`src/rtl/truth_table_sweeper.sv`:
```
// Exhaustive truth-table sweeper for N_IMPL implementations of Y = AB' + AC.
// Drives all 8 {A,B,C} vectors with a settle cycle before each compare and
// reports a pass flag, a per-vector error count, a sticky per-implementation
// fail mask and the first failing vector.
//
// Ports:
//   clk            in   rising-edge clock
//   reset          in   synchronous active-high reset
//   start          in   sweep request, only honoured in IDLE
//   en_mask        in   N_IMPL, bit i includes implementation i in compares
//   y_in           in   N_IMPL, Y outputs of the implementations
//   abc            out  3, registered {A,B,C} stimulus (0 when not sweeping)
//   busy           out  high in APPLY and CHECK
//   done           out  one-cycle pulse in the DONE state
//   pass           out  last sweep had no enabled mismatch
//   err_count      out  4, vectors with at least one enabled mismatch
//   fail_mask      out  N_IMPL, sticky per-implementation mismatch flags
//   first_fail_abc out  3, vector of the first mismatching compare
module truth_table_sweeper #(
    parameter int         N_IMPL   = 6,
    parameter logic [7:0] EXPECTED = 8'hB0
) (
    input  logic              clk,
    input  logic              reset,
    input  logic              start,
    input  logic [N_IMPL-1:0] en_mask,
    input  logic [N_IMPL-1:0] y_in,
    output logic [2:0]        abc,
    output logic              busy,
    output logic              done,
    output logic              pass,
    output logic [3:0]        err_count,
    output logic [N_IMPL-1:0] fail_mask,
    output logic [2:0]        first_fail_abc
);

    typedef enum logic [1:0] {
        S_IDLE,
        S_APPLY,
        S_CHECK,
        S_DONE
    } state_t;

    state_t            state;
    state_t            state_nx;
    logic [2:0]        idx;
    logic [2:0]        idx_nx;
    logic              ff_seen;
    logic              ff_seen_nx;
    logic [N_IMPL-1:0] mis;
    logic [N_IMPL-1:0] fail_nx;
    logic [3:0]        err_nx;
    logic [2:0]        ff_abc_nx;
    logic              pass_nx;
    logic              busy_nx;
    logic              done_nx;
    logic [2:0]        abc_nx;

    always_comb begin
        state_nx   = state;
        idx_nx     = idx;
        ff_seen_nx = ff_seen;
        fail_nx    = fail_mask;
        err_nx     = err_count;
        ff_abc_nx  = first_fail_abc;
        pass_nx    = pass;
        mis        = '0;

        unique case (state)
            S_IDLE: begin
                if (start) begin
                    state_nx   = S_APPLY;
                    idx_nx     = 3'd0;
                    ff_seen_nx = 1'b0;
                    fail_nx    = '0;
                    err_nx     = 4'd0;
                    ff_abc_nx  = 3'd0;
                    pass_nx    = 1'b0;
                end
            end
            S_APPLY: begin
                state_nx = S_CHECK;
            end
            S_CHECK: begin
                mis     = en_mask & (y_in ^ {N_IMPL{EXPECTED[idx]}});
                fail_nx = fail_mask | mis;
                if (|mis) begin
                    err_nx = err_count + 4'd1;
                    if (!ff_seen) begin
                        ff_abc_nx  = idx;
                        ff_seen_nx = 1'b1;
                    end
                end
                if (idx == 3'd7) begin
                    state_nx = S_DONE;
                    // Result becomes visible in the DONE cycle itself,
                    // so it must include this final compare.
                    pass_nx  = (err_nx == 4'd0);
                end else begin
                    state_nx = S_APPLY;
                    idx_nx   = idx + 3'd1;
                end
            end
            S_DONE: begin
                state_nx = S_IDLE;
                idx_nx   = 3'd0;
            end
            default: begin
                state_nx = S_IDLE;
                idx_nx   = 3'd0;
            end
        endcase
    end

    // Outputs are registered from the next-state view so they line up
    // with the state they describe.
    always_comb begin
        busy_nx = (state_nx == S_APPLY) || (state_nx == S_CHECK);
        done_nx = (state_nx == S_DONE);
        abc_nx  = busy_nx ? idx_nx : 3'd0;
    end

    always_ff @(posedge clk) begin
        if (reset) begin
            state          <= S_IDLE;
            idx            <= 3'd0;
            ff_seen        <= 1'b0;
            abc            <= 3'd0;
            busy           <= 1'b0;
            done           <= 1'b0;
            pass           <= 1'b0;
            err_count      <= 4'd0;
            fail_mask      <= '0;
            first_fail_abc <= 3'd0;
        end else begin
            state          <= state_nx;
            idx            <= idx_nx;
            ff_seen        <= ff_seen_nx;
            abc            <= abc_nx;
            busy           <= busy_nx;
            done           <= done_nx;
            pass           <= pass_nx;
            err_count      <= err_nx;
            fail_mask      <= fail_nx;
            first_fail_abc <= ff_abc_nx;
        end
    end

endmodule
```
`config.mk`:
```
export PLATFORM = ihp-sg13g2
export DESIGN_NAME = truth_table_sweeper
export DESIGN_NICKNAME = d
export VERILOG_FILES = /design/src/rtl/truth_table_sweeper.sv
export SDC_FILE = /design/constraint.sdc
export NUM_CORES = 1
export LEC_CHECK = 0
export ABC_AREA = 1
export BUFFER_PORTS_ARGS = -buffer_cell sg13g2_buf_4
export CAP_MARGIN = 20
export CORE_MARGIN = 20
export CORE_UTILIZATION = 40
export CTS_CLUSTER_SIZE = 4
export DETAILED_ROUTE_END_ITERATION = 8
export PLACE_DENSITY = 0.59
export SYNTH_ARGS = -nofsm -noshare
export SYNTH_HDL_FRONTEND = slang
export SYNTH_SLANG_ARGS = --single-unit
```
`constraint.sdc`:
```
create_clock -name clk -period 1.6 [get_ports clk]
set_input_delay 0.08 -clock clk [delete_from_list [all_inputs] [get_ports clk]]
set_output_delay 0.08 -clock clk [all_outputs]
set_load 0.02 [all_outputs]
```
`ihp-sg13g2_excerpts/config.mk`:
```
# Some lines of ihp-sg13g2/config.mk
# A value set with ?= is a default, which the design's own settings replace.
export DONT_USE_CELLS += \
sg13g2_lgcp_1 \
sg13g2_sighold \
sg13g2_slgcp_1 \
sg13g2_dfrbp_2
export IO_PLACER_V ?= Metal2
export IO_PLACER_H ?= Metal3
export CORE_MARGIN ?= 17.5
export PLACE_DENSITY ?= 0.65
export MIN_ROUTING_LAYER    ?= Metal2
export MAX_ROUTING_LAYER    ?= Metal5
```
`ihp-sg13g2_excerpts/tech.lef`:
```
# Some lines of ihp-sg13g2/lef/sg13g2_tech.lef
LAYER Metal1
  TYPE ROUTING ;
  DIRECTION HORIZONTAL ;
  PITCH 0.42 ;
  WIDTH 0.16 ;
END Metal1
LAYER Metal2
  TYPE ROUTING ;
  DIRECTION VERTICAL ;
  PITCH 0.48 ;
  WIDTH 0.20 ;
END Metal2
LAYER Metal3
  TYPE ROUTING ;
  DIRECTION HORIZONTAL ;
  PITCH 0.42 ;
  WIDTH 0.20 ;
END Metal3
LAYER Metal4
  TYPE ROUTING ;
  DIRECTION VERTICAL ;
  PITCH 0.48 ;
  WIDTH 0.20 ;
END Metal4
LAYER Metal5
  TYPE ROUTING ;
  DIRECTION HORIZONTAL ;
  PITCH 0.42 ;
  WIDTH 0.20 ;
END Metal5
# Some lines of ihp-sg13g2/lef/sg13g2_stdcell.lef
SITE CoreSite
  CLASS CORE ;
  SIZE 0.48 BY 3.78 ;
END CoreSite
```
`ihp-sg13g2_excerpts/setRC.tcl`:
```
# Some lines of ihp-sg13g2/setRC.tcl
# kohm/um and pF/um, for estimates until the routed wires are extracted.
set_layer_rc -layer Metal2 -resistance 2.53519E-03 -capacitance 1.69121E-04
set_layer_rc -layer Metal3 -resistance 1.54329E-03 -capacitance 1.82832E-04
set_layer_rc -layer Metal4 -resistance 6.31424E-04 -capacitance 1.66454E-04
set_layer_rc -layer Metal5 -resistance 6.84051E-04 -capacitance 8.57431E-05
set_wire_rc -signal -resistance 2.07259E-03 -capacitance 1.73072E-04
set_wire_rc -clock -resistance 2.48603E-03 -capacitance 1.44812E-04
```
`ihp-sg13g2_excerpts/cells.lib`:
```
/* An excerpt, not the whole library; the values are those that the flow read. It holds, for a
   selection of cell families, the type with the most total area after synthesis of run 1. Some
   cells of the worst setup path after layout of run 1 are included. Delay tables are given for some
   arcs of that path. Other cells, attributes and tables are omitted. */
/* ihp-sg13g2/lib/sg13g2_stdcell_typ_1p20V_25C.lib */
library (sg13g2_stdcell_typ_1p20V_25C) {
  delay_model : table_lookup;
  capacitive_load_unit (1,pf);
  leakage_power_unit : "1pW";
  time_unit : "1ns";
  voltage_unit : "1V";
  nom_temperature : 25;
  nom_voltage : 1.2;
  operating_conditions (sg13g2_stdcell_typ_1p20V_25C) {
    process : 1;
    temperature : 25;
    voltage : 1.2;
  }
  lu_table_template (TIMING_DELAY_7x7ds1) {
    variable_1 : input_net_transition;
    variable_2 : total_output_net_capacitance;
  }
  cell (sg13g2_a21oi_1) {
    area : 9.072;
    cell_leakage_power : 114.477;
    pin (Y) {
      direction : "output";
      function : "!((A1*A2)+B1)";
      max_capacitance : 0.3;
    }
    pin (A1) {
      direction : "input";
      capacitance : 0.00301392;
    }
    pin (A2) {
      direction : "input";
      capacitance : 0.00304949;
    }
    pin (B1) {
      direction : "input";
      capacitance : 0.00287829;
    }
  }
  cell (sg13g2_a21oi_2) {
    area : 14.5152;
    pin (Y) {
      direction : "output";
      function : "!((A1*A2)+B1)";
      max_capacitance : 0.6;
      timing () {
        related_pin : "A1";
        timing_sense : negative_unate;
        timing_type : combinational;
        cell_rise (TIMING_DELAY_7x7ds1) {
          index_1 ("0.0186, 0.0966, 0.174, 0.3294, 0.6408, 1.263, 2.5074");
          index_2 ("0.001, 0.0468, 0.078, 0.1296, 0.216, 0.36, 0.6");
          values ( \
            "0.0426892, 0.17852, 0.269002, 0.418546, 0.668609, 1.08553, 1.78121", \
            "0.0672979, 0.210893, 0.301835, 0.45173, 0.702437, 1.11971, 1.81559", \
            "0.0802396, 0.238021, 0.330107, 0.480263, 0.7311, 1.14825, 1.84389", \
            "0.0951889, 0.285704, 0.384, 0.537452, 0.789222, 1.20678, 1.90207", \
            "0.110399, 0.361723, 0.476112, 0.64425, 0.905577, 1.32634, 2.02224", \
            "0.124845, 0.46811, 0.612654, 0.813549, 1.10723, 1.55231, 2.25791", \
            "0.1438, 0.608124, 0.804323, 1.06648, 1.4228, 1.93615, 2.69882" \
          );
        }
      }
    }
    pin (A1) {
      direction : "input";
      capacitance : 0.00581304;
    }
    pin (A2) {
      direction : "input";
      capacitance : 0.00608028;
    }
    pin (B1) {
      direction : "input";
      capacitance : 0.00564011;
    }
  }
  cell (sg13g2_buf_2) {
    area : 9.072;
    pin (X) {
      direction : "output";
      function : "A";
      max_capacitance : 0.6;
      timing () {
        related_pin : "A";
        timing_sense : positive_unate;
        timing_type : combinational;
        cell_rise (TIMING_DELAY_7x7ds1) {
          index_1 ("0.0186, 0.0966, 0.174, 0.3294, 0.6408, 1.263, 2.5074");
          index_2 ("0.001, 0.0468, 0.078, 0.1296, 0.216, 0.36, 0.6");
          values ( \
            "0.0560683, 0.126202, 0.169967, 0.241918, 0.362315, 0.562233, 0.895548", \
            "0.0935084, 0.164723, 0.20844, 0.280341, 0.400506, 0.601202, 0.934418", \
            "0.117733, 0.190429, 0.234213, 0.306203, 0.42641, 0.626761, 0.960431", \
            "0.152792, 0.229717, 0.272788, 0.344359, 0.46425, 0.664215, 0.997503", \
            "0.200937, 0.287749, 0.330368, 0.401223, 0.520785, 0.719891, 1.05289", \
            "0.26609, 0.368462, 0.411913, 0.48229, 0.601108, 0.800279, 1.13212", \
            "0.354724, 0.48041, 0.528316, 0.600564, 0.719995, 0.917843, 1.24889" \
          );
        }
      }
    }
    pin (A) {
      direction : "input";
      capacitance : 0.00261926;
    }
  }
  cell (sg13g2_dfrbpq_1) {
    area : 48.9888;
    cell_leakage_power : 510.516;
    pin (Q) {
      direction : "output";
      function : "IQ";
      max_capacitance : 0.3;
    }
    pin (CLK) {
      direction : "input";
      capacitance : 0.00276968;
    }
    pin (D) {
      direction : "input";
      capacitance : 0.00141962;
    }
    pin (RESET_B) {
      direction : "input";
      capacitance : 0.00508666;
    }
    ff (IQ,IQN) {
      clear : "RESET_B'";
      clocked_on : "CLK";
      next_state : "D";
    }
  }
  cell (sg13g2_nand2_1) {
    area : 7.2576;
    cell_leakage_power : 81.2456;
    pin (Y) {
      direction : "output";
      function : "!(A*B)";
      max_capacitance : 0.3;
    }
    pin (A) {
      direction : "input";
      capacitance : 0.00288593;
    }
    pin (B) {
      direction : "input";
      capacitance : 0.00297812;
    }
  }
  cell (sg13g2_nor2_1) {
    area : 7.2576;
    cell_leakage_power : 82.9235;
    pin (Y) {
      direction : "output";
      function : "!(A+B)";
      max_capacitance : 0.3;
    }
    pin (A) {
      direction : "input";
      capacitance : 0.00304068;
    }
    pin (B) {
      direction : "input";
      capacitance : 0.00291906;
    }
  }
  cell (sg13g2_nor2_2) {
    area : 10.8864;
    pin (Y) {
      direction : "output";
      function : "!(A+B)";
      max_capacitance : 0.3;
      timing () {
        related_pin : "A";
        timing_sense : negative_unate;
        timing_type : combinational;
        cell_fall (TIMING_DELAY_7x7ds1) {
          index_1 ("0.0186, 0.0966, 0.174, 0.3294, 0.6408, 1.263, 2.5074");
          index_2 ("0.001, 0.0234, 0.039, 0.0648, 0.108, 0.18, 0.3");
          values ( \
            "0.0236448, 0.0508169, 0.0683908, 0.097183, 0.145152, 0.224997, 0.357875", \
            "0.0488899, 0.091966, 0.11369, 0.145627, 0.195128, 0.275196, 0.407952", \
            "0.0630889, 0.119788, 0.147083, 0.184969, 0.24015, 0.323685, 0.457255", \
            "0.0821447, 0.160538, 0.196736, 0.246165, 0.313683, 0.409898, 0.552432", \
            "0.107761, 0.21851, 0.269656, 0.336558, 0.427792, 0.549322, 0.718819", \
            "0.140389, 0.295625, 0.369342, 0.466302, 0.592059, 0.759088, 0.979223", \
            "0.180284, 0.392225, 0.497334, 0.637543, 0.821696, 1.05597, 1.36156" \
          );
        }
      }
    }
    pin (A) {
      direction : "input";
      capacitance : 0.00580332;
    }
    pin (B) {
      direction : "input";
      capacitance : 0.00560432;
    }
  }
}
```
Cells and area after synthesis of run 1, for the excerpt's cell types
{ "synth_cells_by_type": {"columns": ["lib_cell", "n", "area_um2"], "rows": [
  ["dfrbpq_1", 26, 1273.7],
  ["nand2_1", 29, 210.5],
  ["nor2_1", 24, 174.2],
  ["a21oi_1", 15, 136.1],
  ["nor2_2", 6, 65.3],
  ["a21oi_2", 3, 43.5],
  ["buf_2", 1, 9.1],
  ["types not in the excerpt (14)", 62, 596.8],
  ["all cells", 166, 2509.2]
]} }

Cell delays on the worst setup path of the routed design of run 1
Extracted parasitics: loads include the wires, and delays are computed at the effective capacitance, not at the whole load.
{ "layout_path_start": {"path_kind": "register to register", "launch_clock_arrival_ns": 0.1920} }
{ "layout_arcs": {"columns": ["lib_cell", "pins", "edge_in_out", "input_wire_delay_ns", "in_slew_ns", "load_pF", "arc_delay_ns", "t_out_ns"], "rows": [
  ["dfrbpq_1", "CLK->Q", "rise->rise", 0.0000, 0.0491, 0.0192, 0.2242, 0.4161],
  ["buf_2", "A->X", "rise->rise", 0.0001, 0.0855, 0.0488, 0.1615, 0.5777],
  ["nor2_1", "A->Y", "rise->fall", 0.0010, 0.1063, 0.0064, 0.0714, 0.6500],
  ["nor2_2", "A->Y", "fall->rise", 0.0000, 0.0456, 0.0113, 0.0795, 0.7295],
  ["nor2_2", "A->Y", "rise->fall", 0.0001, 0.0646, 0.0067, 0.0479, 0.7775],
  ["nand3_1", "C->Y", "fall->rise", 0.0000, 0.0298, 0.0045, 0.0460, 0.8236],
  ["buf_4", "A->X", "rise->rise", 0.0000, 0.0392, 0.0233, 0.1001, 0.9236],
  ["nand3_1", "A->Y", "rise->fall", 0.0003, 0.0396, 0.0192, 0.1637, 1.0876],
  ["nor2b_2", "A->Y", "fall->rise", 0.0002, 0.1812, 0.0126, 0.1068, 1.1946],
  ["xor2_1", "B->X", "rise->rise", 0.0001, 0.0904, 0.0039, 0.1207, 1.3154],
  ["nand2_1", "A->Y", "rise->fall", 0.0000, 0.0644, 0.0079, 0.0758, 1.3912],
  ["a21oi_2", "A1->Y", "fall->rise", 0.0001, 0.0698, 0.0020, 0.0619, 1.4532]
]} }
{ "layout_path_end": {"arrival_time_ns": 1.4532, "t_required_ns": 1.6775, "slack_ns": 0.2243} }

==> results.ini, run 1 <==
[run_status]
run_status = complete, no violations

[grt]
gr-usage-all-layers = 0.0472
antenna_found_initial = 0
grt_max_degree = 9
grt_first_pass_wirelength_mm = 7.46
globalRouteOverflowTotal = 0
via_count_of_the_first_global_routing_pass = 1207

[power]
p_leak_uw = 0.181
report.power.total_uw = 1270
p_per_area_nw_per_um2 = 393
vdd_drop_max_mv = 2.45

[hold_path]
holdPathStages = 2
hold_path_startpoint = reset
worst_hold_path.endpoint = err_count[3]
worst_hold_path_type = in2reg

[die]
initial_core_utilization = 0.422
num_tap_cells = 0
fp.coreArea_sq_um = 5950
io-pin-count = 34
die_w_um = 119
die_area_sq_um = 14200
floorplan.rows = 20
chipHeight_um = 119

[cells_and_area]
syn2layout_area_growth_pct = 29.0
stdcell_count = 233
layout.nets = 248
post_route_cells_drive_above_1_share = 0.258
n_antenna_cell = 0
final_cell_area_sq_um = 3240
register_area_sq_um = 1270
final.fill_count = 364
multi_input_area_sq_um = 1080

[place]
detailed_place_hpwl_mm = 3.70
port_buffers = 33
placed_cells = 225
dpl_worst_slack_ns = 0.153
gp_routability_congestion = 0.490
placed_area_sq_um = 3140

[critical_path]
worst_setup_path_end_kind = flip-flop
r2r_setup_slack_ns = 0.22
worst_setup_path_start_kind = flip-flop
worst_r2r_path_depth = 11
worstReg2RegEnd = err_count[3]
worstPathRequired_ns = 1.68
worst-path-max-fanout = 8
timing.critical_path.arrival_ns = 1.45
critical_path_class = reg2reg

[sta]
final-hold-violation-count = 0
clock.fmax_mhz = 727
setup_viol_count_final = 0
timing_worst_slew_pin_value_ns = 0.322
final_min_period_over_clock_period = 0.860
final_period_minus_worst_setup_slack_ns = 1.38
worst_slew_margin_rel = 0.871
fin_setup_tns_ns = 0
maxSlewViolCount = 0
worst_setup_margin_ns = 0.224
drv_fanout = 0
rsz0062_at_grt = no
worst_clk_skew_ns = 0.00363

[yosys]
synth_comb_area_leader = simple AND/OR/NAND/NOR gates
register_bit_total_from_synthesis = 26
synthesized_area_fraction_occupied_by_and_or_nand_nor_cells = 0.276
synth_common_cells = 29 x sg13g2_nand2_1, 26 x sg13g2_dfrbpq_1, 24 x sg13g2_nor2_1, 15 x sg13g2_a21oi_1, 13 x sg13g2_inv_1
synth.top_cells.by_area = sg13g2_dfrbpq_1 51%, sg13g2_nand2_1 8.4%, sg13g2_nor2_1 6.9%
synthDistinctLibCells = 21
yosys_warning_count = 1
syn-instance-count = 166
synthMostInstantiatedCell = sg13g2_nand2_1
yosysTopAreaCellShare = 0.508
yosysSeqAreaShare = 0.508
synth_area_per_inst_sq_um = 15.1
yosys.area_share.xor_xnor = 0.0174
top_flip_flop_cell_by_instance_count_after_synthesis = sg13g2_dfrbpq_1
synth-compound-area-share = 0.137
synthDominantAreaCellType = sg13g2_dfrbpq_1
synth.cell_area_sq_um = 2510
post_synth_mux_area_share = 0

[cts]
path_clk_slew_ns = 0.05
clockBufferDepth = 2
postCtsHoldBufs = 0
cts.sinks = 26
numCtsBuffers = 5
clock_tree.root_cell = sg13g2_buf_4
cts_tree = done
h-tree-depth = 2
clk-insertion-delay-late_ns = 0.19

[drt]
routed_wire_length_mm = 4.42
drc = 0
wirelength_per_cell_um = 19.0
dr.first_iter.drc_count = 36
routed-via-count = 1144
drt-vias-per-instance = 4.91
drt_pre_antenna_iters = 4
detail-route-antenna-nets = 0

[run]
maxCapViolations = 0

-- kinds of logic after synthesis --
| kind of cell | Yosys count |
|---|---|
| AOI/OAI and AO/OA | 35 |
| xor gates and xnor gates | 3 |
| buffers and inverters | 18 |
| DFF | 26 |
| other | 1 |
| and+or+nand+nor | 83 |
-- registers in the layout, indices dropped and copies added (netlist names), named ones only --
register and count:
abc 3, busy 1, done 1, err_count 4
fail_mask 6, ff_seen 1, first_fail_abc 3, idx 3
pass 1, state 2
-- power breakdown --
part / switching (uW) / internal, uW / total (uW)
combinational: 64.3 / 49.4 / 114
clock: 138 / 119 / 257
sequential: 6.80 / 895 / 902
-- worst max-delay path by stage --
| stage | startpoint | cells past startpoint | end | slack (ns) |
|---|---|---|---|---|
| finish | flip-flop | 11 | err_count[3] | 0.22 |
| global route | flip-flop | 11 | err_count[3] | 0.06 |
| CTS | flip-flop | 13 | pass | 0.14 |
| detailed placement | flip-flop | 13 | pass | 0.15 |
| global placement | flip-flop | 13 | pass | 0.20 |
| floorplan | flip-flop | 11 | err_count[3] | 0.44 |
-- area by class of cell --
cell class	instances	share of cell area
repair buffers	40	0.166
clock buffers	5	0.0224
multi-input cells	121	0.334
inverters	13	0.0219
tie cells	26	0.0583
clock inverters	2	0.00336
flip-flops and latches	26	0.393
-- cells in the final DEF, fill, tap and decap left out --
cell / n
sg13g2_buf_4: 39
sg13g2_nand2_1: 29
sg13g2_dfrbpq_1: 26
sg13g2_tiehi: 26
sg13g2_nor2_1: 24
sg13g2_inv_1: 15
sg13g2_a21oi_1: 15
sg13g2_o21ai_1: 12
sg13g2_nand3_1: 8
sg13g2_nand2_2: 8
sg13g2_nor2_2: 6
sg13g2_buf_1: 5
sg13g2_a22oi_1: 4
sg13g2_nand2b_1: 3
sg13g2_nor2b_2: 3
sg13g2_a21oi_2: 3
sg13g2_nor2b_1: 2
sg13g2_xnor2_1: 2
sg13g2_xor2_1: 1
sg13g2_a21o_1: 1
sg13g2_buf_2: 1
-- what timing repair did --
action | CTS | global route
setup buffers | 0 | 1
endpoints found under the setup margin | 0 | 6
gates resized for setup | 0 | 1
-- stage by stage --
stage	hold WS [ns]	util
3_5_place_dp	0.237	0.527
6_report	0.0329	0.544
4_1_cts	0.0276	0.541
3_3_place_gp	0.235	0.527
5_1_grt	0.0220	0.544
2_1_floorplan	0.145	-
-- worst max-delay path, stage by stage, from the launching register on --
cell and delay [ns]:
sg13g2_dfrbpq_1 0.22, sg13g2_buf_2 0.16, sg13g2_nor2_1 0.07, sg13g2_nor2_2 0.08, sg13g2_nor2_2 0.05, sg13g2_nand3_1 0.05
sg13g2_buf_4 0.10, sg13g2_nand3_1 0.16, sg13g2_nor2b_2 0.11, sg13g2_xor2_1 0.12, sg13g2_nand2_1 0.08, sg13g2_a21oi_2 0.06
-- per-layer routing --
layer | global-route usage | wire length (um) | up-vias
Metal5 | 0 | 0 | -
Metal2 | 0.132 | 2680 | 472
Metal3 | 0.0660 | 1710 | 8
Metal4 | 0 | 29 | 0
Metal1 | - | - | 664
Note: power is estimated with default switching activity, not from simulation.
==> run 2, diff against run 1 <==
--- a/config.mk
+++ b/config.mk
@@ -12,7 +12,9 @@
 export CORE_UTILIZATION = 40
 export CTS_CLUSTER_SIZE = 4
 export DETAILED_ROUTE_END_ITERATION = 8
+export MAX_ROUTING_LAYER = Metal4
 export PLACE_DENSITY = 0.59
+export SLEW_MARGIN = 15
 export SYNTH_ARGS = -nofsm -noshare
 export SYNTH_HDL_FRONTEND = slang
 export SYNTH_SLANG_ARGS = --single-unit
==> run 2 against run 1 <==
- sequential power about the same
- count of clock-buffer cells in the layout unchanged
- total power decreased by 0.27%
- design area decreased by 0.45%
- wire length decreased by 0.52%
- clock skew increased by 0.00096 ns
- cell count decreased by 0.43%
- non-clock buffer count decreased by 1
- sequential cell count unchanged
- maximum frequency decreased by 0.19%
- utilization decreased by 0.24 points
- register-to-register slack about the same
- largest cell class unchanged
==> results.ini, run 2 (synthesis gave the netlist of run 1 again) <==
[cts]
cts_tree = done
clockBufferDepth = 2  ; unchanged
numCtsBuffers = 5  ; unchanged
cts.sinks = 26  ; unchanged
path_clk_slew_ns = 0.05  ; about the same
clk-insertion-delay-late_ns = 0.19  ; about the same
h-tree-depth = 2  ; unchanged
clock_tree.root_cell = sg13g2_buf_4
postCtsHoldBufs = 0  ; unchanged

[drt]
detail-route-antenna-nets = 0  ; unchanged
drt-vias-per-instance = 4.92  ; +0.26%
drc = 0  ; unchanged
maxUsedRoutingLayer = Metal4
dr.first_iter.drc_count = 31  ; -14%
route.metal4.wl_um = 35  ; +21%
routed-wl-metal3_mm = 1.74  ; +1.6%
detail_route.wirelength.metal2_mm = 2.63  ; -2.1%
routed-via-count = 1142  ; -0.17%
drt_pre_antenna_iters = 4  ; unchanged
routed_wire_length_mm = 4.40  ; -0.52%
wirelength_per_cell_um = 19.0  ; about the same

[sta]
drv_fanout = 0  ; unchanged
final-hold-violation-count = 0  ; unchanged
worst_hold_slack_ns = 0.0325  ; -0.000463 ns
timing_worst_slew_pin_value_ns = 0.323  ; +0.000655 ns
setup_viol_count_final = 0  ; unchanged
worst_slew_margin_rel = 0.871  ; about the same
final_period_minus_worst_setup_slack_ns = 1.38  ; +0.00264 ns
clock.fmax_mhz = 726  ; -0.19%
worst_clk_skew_ns = 0.00459  ; +0.000960 ns
maxSlewViolCount = 0  ; unchanged
rsz0062_at_grt = no
final_min_period_over_clock_period = 0.861  ; +0.00165
fin_setup_tns_ns = 0  ; unchanged

[grt]
gr-usage-all-layers = 0.0659  ; +0.0187
via_count_of_the_first_global_routing_pass = 1222  ; +1.2%
grt_max_degree = 9  ; unchanged
globalRouteOverflowTotal = 0  ; unchanged
antenna_found_initial = 0  ; unchanged
grt_first_pass_wirelength_mm = 7.47  ; +0.19%

[run]
maxCapViolations = 0  ; unchanged

[die]
chipHeight_um = 119  ; unchanged
die_w_um = 119  ; unchanged
initial_core_utilization = 0.422  ; unchanged
fp.coreArea_sq_um = 5950  ; unchanged
die_area_sq_um = 14200  ; unchanged
floorplan.rows = 20  ; unchanged
io-pin-count = 34  ; unchanged
num_tap_cells = 0  ; unchanged

[power]
p_leak_uw = 0.183  ; +0.70%
power_share_of_the_combinational_group = 0.088  ; about the same
internal-power_uw = 1060  ; -0.15%
power.net_switching_uw = 207  ; -0.92%
share_seq_of_total_power = 0.711  ; +0.002
power_frac_clock = 0.202  ; about the same
p_per_area_nw_per_um2 = 394  ; +0.18%
vdd_drop_max_mv = 2.45  ; about the same
report.power.total_uw = 1270  ; -0.27%
netSwitchingFraction = 0.163  ; -0.00106

[critical_path]
worst_setup_path_start_kind = flip-flop
critical_path_class = reg2reg
worstPathRequired_ns = 1.68  ; about the same
timing.critical_path.arrival_ns = 1.45  ; about the same
worst_r2r_path_depth = 13  ; +2
worst_setup_path_end_kind = flip-flop
worstReg2RegEnd = pass
worst-path-max-fanout = 8  ; unchanged
r2r_setup_slack_ns = 0.22  ; about the same

[place]
port_buffers = 33  ; unchanged
detailed_place_hpwl_mm = 3.70  ; unchanged
gp_routability_congestion = 0.604  ; +23%

[hold_path]
worst_hold_path.endpoint = err_count[3]
holdPathStages = 2  ; unchanged
hold_path_startpoint = reset
worst_hold_path_type = in2reg

[cells_and_area]
layout.cells.most_common = sg13g2_buf_4
n_antenna_cell = 0  ; unchanged
top_register = fail_mask
layout.nets = 247  ; -0.40%
post_route_cells_drive_above_1_share = 0.254  ; -0.00320
layout_common_cells = 38 x sg13g2_buf_4, 29 x sg13g2_nand2_1, 26 x sg13g2_dfrbpq_1, 26 x sg13g2_tiehi, 24 x sg13g2_nor2_1
syn2layout_area_growth_pct = 28.4
largest_registers = fail_mask x6, err_count x4
largest_reg_flops = 6  ; unchanged

[run_status]
run_status = complete, no violations

==> run 2: timing repair <==
action                                  in CTS  in global routing
setup buffers                                0                  0
endpoints found under the hold margin        0                  0
resized for setup                            0                  1
endpoints found under the setup margin       0                  6
==> run 2: power groups by stage <==
stage / Combinational [uW] / Sequential [uW] / Clock, uW
4_1_cts: 112 / 902 / 269
6_report: 112 / 902 / 256
5_1_grt: 127 / 901 / 291
2_1_floorplan: 56.6 / 919 / 0
3_5_place_dp: 112 / 914 / 0
3_3_place_gp: 110 / 914 / 0
==> run 2: per-layer routing <==
| metal | track usage | up-vias |
|---|---|---|
| Metal1 | - | 662 |
| Metal2 | 0.132 | 469 |
| Metal3 | 0.0660 | 11 |
| Metal4 | 0 | 0 |
| Metal5 | - | - |
==> run 2: how the worst max path moves through the flow <==
| stage | depth (start not counted) | start | slack [ns] | end |
|---|---|---|---|---|
| final | 13 | flip-flop | 0.22 | pass |
| after floorplan | 11 | flip-flop | 0.44 | err_count[3] |
| after global routing | 13 | flip-flop | 0.02 | pass |
| after detailed placement | 13 | flip-flop | 0.15 | pass |
| after CTS | 13 | flip-flop | 0.14 | pass |
| after global placement | 13 | flip-flop | 0.20 | pass |
==> run 2: final cells by class <==
class | count | area (sq um)
inverter | 13 | 70.8
clock buffer | 5 | 72.6
fill | 362 | 2730
clock inverter | 2 | 10.9
sequential | 26 | 1270
tie | 26 | 189
multi-input combinational | 121 | 1080
timing repair buffer | 39 | 524
==> run 2: stage by stage <==
| stage | setup WS (ns) | utilization | cell area (sq um) | instances |
|---|---|---|---|---|
| 6_report | 0.222 | 0.541 | 3220 | 232 |
| 5_1_grt | 0.0197 | 0.541 | 3220 | 232 |
| 4_1_cts | 0.135 | 0.541 | 3220 | 232 |
| 3_5_place_dp | 0.153 | 0.527 | 3140 | 225 |
| 3_3_place_gp | 0.202 | 0.527 | 3140 | 225 |
| 2_1_floorplan | 0.441 | - | 2690 | 191 |
==> run 2: worst max-delay path: stages, from the launching register on <==
cell and delay, ns:
sg13g2_dfrbpq_1 0.23, sg13g2_buf_2 0.16, sg13g2_nand2_2 0.07, sg13g2_nand2_2 0.03, sg13g2_nor2_2 0.04, sg13g2_nor2_1 0.07, sg13g2_nand3_1 0.19, sg13g2_nand2b_1 0.09
sg13g2_nand2_1 0.07, sg13g2_nor2_1 0.07, sg13g2_nand2_1 0.06, sg13g2_nor2_1 0.06, sg13g2_nand2_1 0.07, sg13g2_a21oi_2 0.06
==> run 3, diff against run 2 <==
--- a/config.mk
+++ b/config.mk
@@ -9,11 +9,11 @@
 export BUFFER_PORTS_ARGS = -buffer_cell sg13g2_buf_4
 export CAP_MARGIN = 20
 export CORE_MARGIN = 20
-export CORE_UTILIZATION = 40
+export CORE_UTILIZATION = 49
 export CTS_CLUSTER_SIZE = 4
 export DETAILED_ROUTE_END_ITERATION = 8
 export MAX_ROUTING_LAYER = Metal4
-export PLACE_DENSITY = 0.59
+export PLACE_DENSITY = 0.74
 export SLEW_MARGIN = 15
 export SYNTH_ARGS = -nofsm -noshare
 export SYNTH_HDL_FRONTEND = slang
==> constraint.sdc (replaced) <==
create_clock -name clk -period 1.15 [get_ports clk]
set_input_delay 0.0575 -clock clk [delete_from_list [all_inputs] [get_ports clk]]
set_output_delay 0.0575 -clock clk [all_outputs]
set_load 0.02 [all_outputs]
==> run 3 against run 2 <==
- the flow now finishes with violations (setup timing)
- global-route usage rose by 1.5 points
- largest cell class unchanged
- cell count rose by 13%
- non-clock buffer count rose by 30
- critical path depth fell by 1
- total power rose by 43%
- highest routed layer unchanged
- die area fell by 12%
- wire length rose by 13%
- clock skew rose by 0.0013 ns
- count of clock-buffer cells in the layout did not move
- sequential power rose by 40%
==> results.ini, run 3 (synthesis gave the netlist of run 1 again) <==
[cells_and_area]
multi_input_area_sq_um = 1150  ; +6.4%
final.fill_count = 233  ; -36%
layout_common_cells = 40 x sg13g2_buf_4, 27 x sg13g2_buf_1, 26 x sg13g2_tiehi
top_register = fail_mask
largest_registers = fail_mask x6, err_count x4
layout.nets = 277  ; +12%
post_route_cells_drive_above_1_share = 0.332  ; +0.0778
syn2layout_area_growth_pct = 41.9
layout.cells.most_common = sg13g2_buf_4
register_area_sq_um = 1280  ; +0.14%
n_antenna_cell = 0  ; unchanged
largest_reg_flops = 6  ; unchanged

[place]
detailed_place_hpwl_mm = 3.88  ; +4.8%
dpl_worst_slack_ns = -0.157  ; -0.310 ns
port_buffers = 33  ; unchanged
gp_routability_congestion = 0.603  ; -0.17%

[sta]
fin_setup_tns_ns = -0.899  ; -0.899 ns
final_period_minus_worst_setup_slack_ns = 1.30  ; -0.0813 ns
drv_fanout = 0  ; unchanged
worst_setup_margin_ns = -0.147  ; -0.369 ns
final-hold-violation-count = 0  ; unchanged
worst_hold_slack_ns = 0.197  ; +0.164 ns
clock.fmax_mhz = 771  ; +6.3%
worst_slew_margin_rel = 0.925  ; +0.0542
rsz0062_at_grt = yes
timing_worst_slew_pin_value_ns = 0.187  ; -0.136 ns
final_min_period_over_clock_period = 1.13  ; +0.266
setup_viol_count_final = 8  ; +8
maxSlewViolCount = 0  ; unchanged
worst_clk_skew_ns = 0.00588  ; +0.00129 ns

[die]
floorplan.rows = 18  ; -10%
die_area_sq_um = 12400  ; -12%
chipHeight_um = 112  ; -6.4%
fp.coreArea_sq_um = 4830  ; -19%
die_w_um = 112  ; -6.4%
io-pin-count = 34  ; unchanged
num_tap_cells = 0  ; unchanged
initial_core_utilization = 0.519  ; +0.0975

[critical_path]
worstReg2RegEnd = first_fail_abc[1]
critical_path_class = reg2reg
worst_setup_path_start_kind = flip-flop
worst_r2r_path_depth = 12  ; -1
timing.critical_path.to = first_fail_abc[1]
worst_setup_path_end_kind = flip-flop
timing.critical_path.arrival_ns = 1.37  ; -0.08 ns
worst-path-max-fanout = 6  ; -2
worstPathRequired_ns = 1.23  ; -0.45 ns
r2r_setup_slack_ns = -0.15  ; -0.37 ns

[cts]
clockBufferDepth = 2  ; unchanged
cts.sinks = 26  ; unchanged
clk-insertion-delay-late_ns = 0.20  ; about the same
clock_tree.root_cell = sg13g2_buf_4
h-tree-depth = 2  ; unchanged
cts_tree = done
path_clk_slew_ns = 0.05  ; about the same
numCtsBuffers = 5  ; unchanged

[drt]
detail-route-antenna-nets = 0  ; unchanged
dr.first_iter.drc_count = 51  ; +65%
drt-vias-per-instance = 4.76  ; -3.2%
drc = 0  ; unchanged
wirelength_per_cell_um = 19.0  ; +0.26%
routed_wire_length_mm = 4.98  ; +13%
drt_pre_antenna_iters = 4  ; unchanged
routed-via-count = 1248  ; +9.3%

[power]
p_leak_uw = 0.102  ; -44%
p_per_area_nw_per_um2 = 510  ; +29%
vdd_drop_max_mv = 5.45  ; +120%
report.power.total_uw = 1810  ; +43%

[grt]
globalRouteOverflowTotal = 0  ; unchanged
gr-usage-all-layers = 0.0804  ; +0.0145
grt_max_degree = 9  ; unchanged
via_count_of_the_first_global_routing_pass = 1308  ; +7.0%
grt_first_pass_wirelength_mm = 7.89  ; +5.6%
antenna_found_initial = 0  ; unchanged

[run_status]
failing_checks = setup timing
run_status = finished, violations left

[run]
maxCapViolations = 0  ; unchanged

[hold_path]
worst_hold_path_type = in2reg
holdPathStages = 6  ; +4

## run 3: changes by cell type in the layout (fill, tap and decap cells not counted), moves of 4 or more
cell,before,now
sg13g2_nand2_2,8,17
sg13g2_nand2_1,29,20
sg13g2_nor2_1,24,17
sg13g2_buf_2,1,5
sg13g2_buf_1,5,27
sg13g2_nor2_2,6,13
## run 3: what timing repair did
item | CTS | global route
pin swaps | 6 | 10
hold buffers | 0 | 1
setup buffers | 6 | 5
resized for setup | 7 | 17
endpoints found under the hold margin | 0 | 1
endpoints found under the setup margin | 7 | 10
## run 3: stage by stage
stage	util	cells	cell area, sq um
finish	0.737	262	3560
global route	0.737	262	3560
CTS	0.713	256	3450
detailed placement	0.683	244	3300
global placement	0.683	244	3300
floorplan	-	191	2690
## run 3: where the power goes
| part | switching [uW] | total, uW | internal, uW |
|---|---|---|---|
| combinational | 106 | 196 | 90.0 |
| sequential | 9.47 | 1260 | 1250 |
| clock | 197 | 364 | 166 |
## run 3: worst min-delay path by stage
| stage | from | to | slack, ns |
|---|---|---|---|
| global placement | reset | idx[0] | 0.21 |
| finish | en_mask[3] | fail_mask[3] | 0.20 |
| CTS | reset | idx[0] | 0.001 |
| global route | en_mask[3] | fail_mask[3] | 0.20 |
| floorplan | reset | state[0] | 0.12 |
| detailed placement | reset | idx[0] | 0.21 |
## run 3: worst max-delay path, cell delays in order (launching register included)
cell and delay [ns]:
sg13g2_dfrbpq_2 0.22, sg13g2_buf_2 0.09, sg13g2_nand2_2 0.05, sg13g2_nand2_2 0.04
sg13g2_nor2b_2 0.04, sg13g2_nor2_2 0.07, sg13g2_nand3_1 0.09, sg13g2_buf_4 0.09
sg13g2_buf_2 0.08, sg13g2_o21ai_1 0.13, sg13g2_a21oi_2 0.09, sg13g2_o21ai_1 0.13
sg13g2_a21oi_1 0.06
## run 3: cell type report
class | instances | area share
tie cells | 26 | 0.0530
flip-flops and latches | 26 | 0.358
multi-input cells | 121 | 0.323
clock buffers | 5 | 0.0204
clock inverters | 2 | 0.00306
repair buffers | 69 | 0.222
inverters | 13 | 0.0209
## run 3: metal layers
metal   track usage  wire length (um)  share of wire  vias up
Metal5            -                 0              0        -
Metal4            0                63          0.013        0
Metal3       0.0748              1750           0.35       11
Metal2        0.168              3170           0.64      517
Metal1            -                 -              -      720
